<file path="config.mk">
export PLATFORM = asap7
export DESIGN_NAME = vram_responder_flat
export DESIGN_NICKNAME = d
export VERILOG_FILES = /design/src/rtl/vram_if.sv /design/src/rtl/vram_responder.sv /design/src/flat_wrapper.sv
export SDC_FILE = /design/constraint.sdc
export NUM_CORES = 1
export LEC_CHECK = 0
export ABC_CLOCK_PERIOD_IN_PS = 190
export BUFFER_PORTS_ARGS = -buffer_cell BUFx2_ASAP7_75t_R
export CAP_MARGIN = 20
export CORE_MARGIN = 0.5
export CORE_UTILIZATION = 50
export CORNER = BC
export CTS_BUF_LIST = BUFx16f_ASAP7_75t_R
export DETAILED_ROUTE_END_ITERATION = 10
export PLACE_DENSITY_LB_ADDON = 0.05
export RECOVER_POWER = 100
export SLEW_MARGIN = 0
export SYNTH_ARGS = -nofsm -noshare
export SYNTH_HDL_FRONTEND = slang
export SYNTH_SLANG_ARGS = --single-unit
</file>
<file path="constraint.sdc">
# times in ps, capacitances in fF
create_clock -name clk -period 190 [get_ports clk]
set_input_delay 9.5 -clock clk [delete_from_list [all_inputs] [get_ports clk]]
set_output_delay 9.5 -clock clk [all_outputs]
set_load 2 [all_outputs]
</file>
<file path="src/rtl/vram_if.sv">
// Bus bundle between the tile renderer, CPU, video RAM and the
// VRAM responder.
interface vram_if;
  logic [15:0] tile_RAM_addr;
  logic [15:0] palette_RAM_addr;
  logic [7:0]  tile_ROM_addr;
  logic [5:0]  palette_ROM_addr;
  logic        fetch_done;
  logic        cpu_req;
  logic        cpu_we;
  logic [15:0] cpu_addr;
  logic [7:0]  cpu_wdata;
  logic        cpu_ack;
  logic [7:0]  cpu_rdata;
  logic        ram_en;
  logic        ram_we;
  logic [10:0] ram_addr;
  logic [7:0]  ram_wdata;
  logic [7:0]  ram_rdata;

  modport slave (
    input  tile_RAM_addr,
    input  palette_RAM_addr,
    output tile_ROM_addr,
    output palette_ROM_addr,
    output fetch_done,
    input  cpu_req,
    input  cpu_we,
    input  cpu_addr,
    input  cpu_wdata,
    output cpu_ack,
    output cpu_rdata,
    output ram_en,
    output ram_we,
    output ram_addr,
    output ram_wdata,
    input  ram_rdata
  );

  modport master (
    output tile_RAM_addr,
    output palette_RAM_addr,
    input  tile_ROM_addr,
    input  palette_ROM_addr,
    input  fetch_done,
    output cpu_req,
    output cpu_we,
    output cpu_addr,
    output cpu_wdata,
    input  cpu_ack,
    input  cpu_rdata,
    input  ram_en,
    input  ram_we,
    input  ram_addr,
    input  ram_wdata,
    output ram_rdata
  );
endinterface

</file>
<file path="src/rtl/vram_responder.sv">
// Video RAM responder: 4-slot schedule sharing one RAM port between
// tile fetch (slot 0), palette fetch (slot 1) and one CPU access (slot 2).
module vram_responder (
  input logic  clk,
  input logic  rst,
  vram_if.slave bus
);

  typedef enum logic [1:0] {PH0, PH1, PH2, PH3} phase_t;

  phase_t      phase;
  logic        tile_hit_q;
  logic [15:0] pal_addr_q;
  logic [7:0]  tile_stage;
  logic [7:0]  tile_out;
  logic [5:0]  pal_out;
  logic        fetch_q;
  logic        ack_q;
  logic        cpu_rd_q;
  logic [7:0]  rdata_hold;
  logic [7:0]  cpu_rdata_c;

  logic tile_hit;
  logic pal_hit;
  logic cpu_hit;
  logic accept;

  assign tile_hit = (bus.tile_RAM_addr[15:10] == 6'h10);
  assign pal_hit  = (pal_addr_q[15:10] == 6'h11);
  assign cpu_hit  = (bus.cpu_addr[15:11] == 5'h08);
  assign accept   = rst && (phase == PH2) && bus.cpu_req;

  // RAM port is steered combinationally so reset can veto a slot-2 write.
  always_comb begin
    bus.ram_en    = 1'b0;
    bus.ram_we    = 1'b0;
    bus.ram_addr  = 11'd0;
    bus.ram_wdata = 8'd0;
    if (rst) begin
      unique case (phase)
        PH0: if (tile_hit) begin
          bus.ram_en   = 1'b1;
          bus.ram_addr = bus.tile_RAM_addr[10:0];
        end
        PH1: if (pal_hit) begin
          bus.ram_en   = 1'b1;
          bus.ram_addr = pal_addr_q[10:0];
        end
        PH2: if (accept && cpu_hit) begin
          bus.ram_en    = 1'b1;
          bus.ram_we    = bus.cpu_we;
          bus.ram_addr  = bus.cpu_addr[10:0];
          bus.ram_wdata = bus.cpu_wdata;
        end
        PH3: ;
      endcase
    end
  end

  // Read data arrives in the ack cycle; it is then held until the next ack.
  always_comb begin
    cpu_rdata_c = rdata_hold;
    if (ack_q)
      cpu_rdata_c = cpu_rd_q ? bus.ram_rdata : 8'd0;
  end

  always_ff @(posedge clk) begin
    if (!rst) begin
      phase      <= PH0;
      tile_hit_q <= 1'b0;
      pal_addr_q <= 16'd0;
      tile_stage <= 8'd0;
      tile_out   <= 8'd0;
      pal_out    <= 6'd0;
      fetch_q    <= 1'b0;
      ack_q      <= 1'b0;
      cpu_rd_q   <= 1'b0;
      rdata_hold <= 8'd0;
    end else begin
      phase    <= phase_t'(phase + 2'd1);
      fetch_q  <= (phase == PH2);
      ack_q    <= accept;
      cpu_rd_q <= accept && cpu_hit && !bus.cpu_we;
      if (ack_q)
        rdata_hold <= cpu_rdata_c;
      unique case (phase)
        PH0: begin
          tile_hit_q <= tile_hit;
          pal_addr_q <= bus.palette_RAM_addr;
        end
        PH1: tile_stage <= tile_hit_q ? bus.ram_rdata : 8'd0;
        PH2: begin
          tile_out <= tile_stage;
          pal_out  <= pal_hit ? bus.ram_rdata[5:0] : 6'd0;
        end
        PH3: ;
      endcase
    end
  end

  assign bus.tile_ROM_addr    = tile_out;
  assign bus.palette_ROM_addr = pal_out;
  assign bus.fetch_done       = fetch_q;
  assign bus.cpu_ack          = ack_q;
  assign bus.cpu_rdata        = cpu_rdata_c;

endmodule
</file>
<file path="src/flat_wrapper.sv">
// flat-port wrapper written by rule: the top's interface ports become plain ports
module vram_responder_flat 
  (clk, rst, bus_tile_RAM_addr, bus_palette_RAM_addr, bus_tile_ROM_addr, bus_palette_ROM_addr, bus_fetch_done, bus_cpu_req, bus_cpu_we, bus_cpu_addr, bus_cpu_wdata, bus_cpu_ack, bus_cpu_rdata, bus_ram_en, bus_ram_we, bus_ram_addr, bus_ram_wdata, bus_ram_rdata);
  vram_if bus_i ();
  input logic clk;
  input logic rst;
  input wire logic [$bits(bus_i.tile_RAM_addr)-1:0] bus_tile_RAM_addr;
  input wire logic [$bits(bus_i.palette_RAM_addr)-1:0] bus_palette_RAM_addr;
  output wire logic [$bits(bus_i.tile_ROM_addr)-1:0] bus_tile_ROM_addr;
  output wire logic [$bits(bus_i.palette_ROM_addr)-1:0] bus_palette_ROM_addr;
  output wire logic [$bits(bus_i.fetch_done)-1:0] bus_fetch_done;
  input wire logic [$bits(bus_i.cpu_req)-1:0] bus_cpu_req;
  input wire logic [$bits(bus_i.cpu_we)-1:0] bus_cpu_we;
  input wire logic [$bits(bus_i.cpu_addr)-1:0] bus_cpu_addr;
  input wire logic [$bits(bus_i.cpu_wdata)-1:0] bus_cpu_wdata;
  output wire logic [$bits(bus_i.cpu_ack)-1:0] bus_cpu_ack;
  output wire logic [$bits(bus_i.cpu_rdata)-1:0] bus_cpu_rdata;
  output wire logic [$bits(bus_i.ram_en)-1:0] bus_ram_en;
  output wire logic [$bits(bus_i.ram_we)-1:0] bus_ram_we;
  output wire logic [$bits(bus_i.ram_addr)-1:0] bus_ram_addr;
  output wire logic [$bits(bus_i.ram_wdata)-1:0] bus_ram_wdata;
  input wire logic [$bits(bus_i.ram_rdata)-1:0] bus_ram_rdata;
  assign bus_i.tile_RAM_addr = bus_tile_RAM_addr;
  assign bus_i.palette_RAM_addr = bus_palette_RAM_addr;
  assign bus_tile_ROM_addr = bus_i.tile_ROM_addr;
  assign bus_palette_ROM_addr = bus_i.palette_ROM_addr;
  assign bus_fetch_done = bus_i.fetch_done;
  assign bus_i.cpu_req = bus_cpu_req;
  assign bus_i.cpu_we = bus_cpu_we;
  assign bus_i.cpu_addr = bus_cpu_addr;
  assign bus_i.cpu_wdata = bus_cpu_wdata;
  assign bus_cpu_ack = bus_i.cpu_ack;
  assign bus_cpu_rdata = bus_i.cpu_rdata;
  assign bus_ram_en = bus_i.ram_en;
  assign bus_ram_we = bus_i.ram_we;
  assign bus_ram_addr = bus_i.ram_addr;
  assign bus_ram_wdata = bus_i.ram_wdata;
  assign bus_i.ram_rdata = bus_ram_rdata;
  vram_responder u_core (.clk(clk), .rst(rst), .bus(bus_i));
endmodule
</file>
-- Word level (Yosys, flattened, before mapping)
Cells that the tools add are included.
- input port bits: 68
- logic and storage cells: 42
- register bits: 52
- output and inout port bits: 45
- reductions and logical operators: 6
- eq/ne operators: 5
- multiplexer cells: 20
- add/subtract/negate cells: 1
- operators by type and width (cell ; number):
    8-bit two-way mux ; 6
    11-bit two-way mux ; 4
    11-bit one-hot mux with 3 select lines ; 1
    6-bit by 5-bit equality test with 1-bit output (second input constant) ; 2
    1-bit two-way mux ; 7
    6-bit two-way mux ; 1
    5-bit by 4-bit equality test with 1-bit output (second input constant) ; 1
    1-bit logical AND ; 4
    1-bit one-hot mux with 3 select lines ; 1
    2-bit by 1-bit adder with 2-bit output (second input constant) ; 1
    2-bit by 1-bit equality test with 1-bit output (second input constant) ; 1
    2-bit equality test (second input constant) ; 1
    2-bit logical NOT ; 1
    1-bit logical NOT ; 1

-- Longest topological paths before layout
- word-level depth: 7
- mapped depth: 6
- mapped depth without buffers: 4

-- Worst setup path after synthesis
No wires, ideal clock.
- path kind: reg-to-output
- start: register u_core.phase[1]
- end: output port bus_ram_en
- arrival time: 154.3 ps
- slack: 26.2 ps
- buffers on the path: 2
- required time: 180.5 ps
- stages on the path, launching flop included: 7
- path through: DFFHQNx1 INVx1 NOR2x1 BUFx3 BUFx3 AO21x1 OA21x2
- word-level cells in the longest chain between the ends: 7
- elaborated cells between the ends (all ways): 9
- those cells by class: eq/ne: 2; mux: 3; reduce/logical: 4
- RTL lines (element ; line ; text):
    start: declaration ; vram_responder.sv:11 ; phase_t phase;
    start signal: assignment ; vram_responder.sv:80 ; phase <= phase_t'(phase + 2'd1);
    2-bit equality test ; vram_responder.sv:31, vram_responder.sv:40 ;
    1-bit logical AND (2 in series) ; vram_responder.sv:31 ; assign accept = rst && (phase == PH2) && bus.cpu_req;
    1-bit logical AND ; vram_responder.sv:49 ; PH2: if (accept && cpu_hit) begin
    1-bit two-way mux ; vram_responder.sv:49 ;
    1-bit one-hot mux with 3 select lines * ; vram_responder.sv:40 ; unique case (phase)
    1-bit two-way mux * ; vram_responder.sv:39 ; if (rst) begin
    end: declaration ; flat_wrapper.sv:18 ; output wire logic [$bits(bus_i.ram_en)-1:0] bus_ram_en;
Every way passes the cells marked *; elsewhere a longest branch is shown, timed or not.

-- Worst setup path after layout
- start: register u_core.phase[0]
- end: output port bus_ram_addr[6]
- word-level cells in the longest chain between the ends: 7
- elaborated cells between the ends (all ways): 9
- those cells by class: eq/ne: 2; mux: 3; reduce/logical: 4
- RTL lines (element ; line ; text):
    2-bit equality test ; vram_responder.sv:31, vram_responder.sv:40 ;
    1-bit logical AND (2 in series) ; vram_responder.sv:31 ;
    1-bit logical AND ; vram_responder.sv:49 ;
    11-bit two-way mux ; vram_responder.sv:49 ;
    11-bit one-hot mux with 3 select lines * ; vram_responder.sv:40 ;
    11-bit two-way mux * ; vram_responder.sv:39 ;
    end: declaration ; flat_wrapper.sv:20 ; output wire logic [$bits(bus_i.ram_addr)-1:0] bus_ram_addr;
Marks and branches as above.

==> summary.md <==
| Metric | Value |
|---|---|
| Synth async-reset ratio | `0` |
| Area overhead of the layout relative to synthesis | `37.0%` |
| Switching power as a share of total power | `0.225` |
| Worst setup EP type | `primary output` |
| Number of global-route vias before repair | `between 2k and 3k` |
| Classification of the worst-slack hold path | `input pin to register` |
| Power dissipated by switching net loads | `0.235 mW` |
| Transition at the pin with the smallest max-transition slack | `69.8 ps` |
| Pin count of the biggest net entering global routing | `36` |
| CTS clock-pin slew for the worst setup and hold paths | `9 ps` |
| Required time of the critical path | `approximately 180 ps` |
| Most used cell along the critical path | `BUFx3_ASAP7_75t_R` |
| Total number of nets in the final design | `about 470` |
| Synth warn | `1` |
| Gate power share | `0.141` |
| Total DRC errors in the routed layout | `0` |
| Yosys cell types | `21` |
| End-of-flow core utilization | `0.693` |
| Simple-gate share of the synthesized area | `0.253` |
| Unrepaired setup endpoints after global routing | `true` |
| Detailed-routed wire length on M3 | `361 µm` |
| Arrival time of data at the critical path endpoint | `around 190 ps` |
| Final Worst Setup Slack | `-7.20 ps` |
| Arithmetic-cell share of the synthesized area counting full adders, half adders and majority gates | `0` |
| Cts bufs inserted | `5` |
| Share of cells above drive strength 1 | `0.587` |
| Slowest cell delay on critical path | `46 ps` |
| Row count | `31` |
| Cell Pwr Density | `approximately 22000 nW/µm²` |
| Avg Cell Area, Syn | `between 0.1 and 0.15 µm²` |
| Max-slew headroom | `0.782` |
| Overall overflow remaining after global route | `0` |
| Number of instances in the synthesized netlist | `278` |
| Via density per instance | `between 6 and 7` |
| Area of the mapped netlist | `about 35 µm²` |
| M2 Routed Length | `around 280 µm` |
| # clock sinks | `52` |
| Antenna Diode Count | `0` |
| # Max-Cap Violations | `0` |
| Area fraction in compound gates after synthesis | `0.220` |
| Fraction of power consumed by sequential logic | `0.430` |
| Final non-filler cell area | `a little under 50 µm²` |
| Final number of hold-violating endpoints | `0` |
| Top-area cell type share of the netlist area | `0.428` |
| Synthesized-area fraction occupied by xor and xnor cells | `0` |
| Status | `complete, but fails checks` |
| Die height | `about 9.4 µm` |
| Largest voltage drop on the vdd net | `~0.0072 V` |
| Most used standard cells in the synthesized netlist | `52 x DFFHQNx1_ASAP7_75t_R, 42 x INVx1_ASAP7_75t_R, 30 x AND3x1_ASAP7_75t_R` |
| Placement-stage cell area | `about 45 µm²` |
| Initial core utilization | `0.506` |
| Port-buffer cells | `112` |
| Clock network fraction of design power | `0.430` |
| Endpoints failing setup | `15` |
| Die boundary width | `9.42 µm` |
| WL per Instance | `around 1.6 µm` |
| Synth top area cells | `DFFHQNx1_ASAP7_75t_R 43%, OA211x2_ASAP7_75t_R 8.2%, AND3x1_ASAP7_75t_R 7.4%` |
| Number of nets produced by synthesis | `about 350` |
| Failing checks | `negative setup slack` |
| Number of levels the H-tree was split into | `2` |
| Most instantiated library cell after synthesis | `DFFHQNx1_ASAP7_75t_R` |
| Cell type contributing the most total cell area after synthesis | `DFFHQNx1_ASAP7_75t_R` |
| Cell Chain, Critical Path | `BUFx3, AND4x2, AND2x4, AO221x2, BUFx3` |
| Ratio of final minimum period to clock period | `1.04` |
| Worst path slowest cell | `DFFHQNx1_ASAP7_75t_R` |
| Register bit count reported by yosys | `between 50 and 60` |
| Die area | `88.7 µm²` |
| Top-Level Pins | `~110` |
| Leak pwr | `roughly 33 nW` |
| Maximum clock frequency | `between 5000 and 6000 MHz` |
| Post-layout minimum cycle time | `just under 200 ps` |
| Fill cell count | `around 390` |
| Weighted congestion at the end of routability-driven global placement | `approximately 0.56` |
| Number of vias in the routed layout | `around 2.9k` |
| Dominant register cell in the synthesized netlist | `DFFHQNx1_ASAP7_75t_R` |
| Largest clock skew in the final design | `roughly 2.6 ps` |
| CTS tree | `built` |
| Routed M4 length | `around 70 µm` |
| Worst-case clock buffer depth | `2` |
| Latest clock arrival within the worst-skew pair | `between 30 and 40 ps` |
| Clock root cell | `BUFx16f_ASAP7_75t_R` |
| Routed wire length | `roughly 740 µm` |
| Final count of pins violating max slew | `0` |
| Highest metal layer used by the detailed router | `M5` |
| First-pass GRT wire length | `around 1200 µm` |
| Initial drt markers | `a little under 60` |
| Startpoint type of the worst setup path | `register` |
| Sequential share of the synthesized area | `0.428` |
| Total routing resource utilization after global routing | `0.106` |
| Combinational family with the most area after synthesis | `simple AND/OR/NAND/NOR gates` |
| Worst-path fanout max | `8` |
| Sum of net half-perimeters after detailed placement | `531 µm` |
| Number of nets with antenna violations after detailed routing | `0` |
| First-pass iteration count of the detailed router | `2` |
| Class of the most critical setup path | `register to primary output` |
| Internal power component | `just over 0.8 mW` |
| Area inside the core boundary | `roughly 70 µm²` |
==> cell families after synthesis <==
group	Yosys count
AND/OR/NAND/NOR	97
buffers and inverters	62
AO/OA/AOI/OAI	67
flip-flops	52
==> metal layers <==
| layer | GRT usage | vias up |
|---|---|---|
| M1 | - | 1184 |
| M7 | 0 | - |
| M5 | 0.0330 | 0 |
| M2 | 0.222 | 1462 |
| M4 | 0.0434 | 64 |
| M3 | 0.216 | 183 |
| M6 | 0 | 0 |
==> area by class of cell <==
cell class | count | area (µm²) | area share
flip-flops and latches | 52 | 15.2 | 0.313
inverters | 42 | 1.85 | 0.0381
multi-input cells | 165 | 17.3 | 0.356
clock buffers | 6 | 1.92 | 0.0396
clock inverters | 2 | 0.102 | 0.00210
well taps | 62 | 1.81 | 0.0372
repair buffers | 135 | 10.4 | 0.215
==> final timing paths <==
path	depth (start not counted)	startpoint	slack, ps	to
worst max-delay path	5	u_core.phase[0]	-7	bus_ram_addr[6]
worst min register to register	2	u_core.bus.tile_ROM_addr[5]	51	u_core.bus.tile_ROM_addr[5]
worst min-delay path	4	bus_cpu_we	3	u_core.cpu_rd_q
worst max register to register	5	u_core.phase[0]	22	u_core.bus.palette_ROM_addr[1]
==> worst max-delay path, delay by kind of cell, from the launching register on <==
family | cells | cell delay [ps]
simple gates | 2 | 52
flops | 1 | 46
buf+inv | 2 | 32
compound gates | 1 | 24
==> placed cells by master, fill, tap and decap left out, drive strengths merged <==
cell | synthesis | final
BUF | 20 | 141
OA211 | 25 | 25
OR2 | 12 | 12
AO22 | 8 | 8
AO33 | 3 | 3
AND5 | 2 | 3
AO221 | 5 | 5
OA21 | 16 | 16
AO21 | 8 | 8
NAND2 | 14 | 14
NOR2 | 13 | 13
AND3 | 30 | 30
AND4 | 2 | 2
DFFHQN | 52 | 52
INV | 42 | 44
AO32 | 2 | 2
AND2 | 24 | 24
==> power by group through the flow <==
stage / combinational [mW] / clock [mW] / sequential, mW
3_3_place_gp: 0.133 / 0 / 0.460
4_1_cts: 0.145 / 0.452 / 0.450
5_1_grt: 0.154 / 0.462 / 0.450
3_5_place_dp: 0.134 / 0 / 0.460
2_1_floorplan: 0.0905 / 0 / 0.459
6_report: 0.147 / 0.449 / 0.450
==> stage by stage <==
stage / TNS [ps] / worst slack, ps / power, mW / cells / hold slack (ps)
3_3_place_gp: 0 / 7.98 / 0.593 / 442 / 25.5
6_report: -61.2 / -7.20 / 1.05 / 464 / 3.33
4_1_cts: -101 / -7.28 / 1.05 / 461 / 3.02
5_1_grt: -154 / -11.6 / 1.07 / 464 / 3.86
2_1_floorplan: 0 / 26.2 / 0.549 / 278 / 12.6
3_5_place_dp: 0 / 5.19 / 0.594 / 442 / 25.8
==> flip-flops by register name, indices dropped and copies added (netlist names) <==
name / flops
u_core.bus.cpu_ack: 1
u_core.bus.fetch_done: 1
u_core.bus.palette_ROM_addr: 6
u_core.bus.tile_ROM_addr: 8
u_core.cpu_rd_q: 1
u_core.pal_addr_q: 16
u_core.phase: 2
u_core.rdata_hold: 8
u_core.tile_hit_q: 1
u_core.tile_stage: 8
==> repair_timing <==
action	CTS	global route
setup buffers	5	3
setup endpoints to repair	21	21
cloned	1	0
pin swaps	3	6
hold buffers	5	0
endpoints found under the hold margin	5	0
resized for setup	19	6
Note: power is estimated with default switching activity, not from simulation.
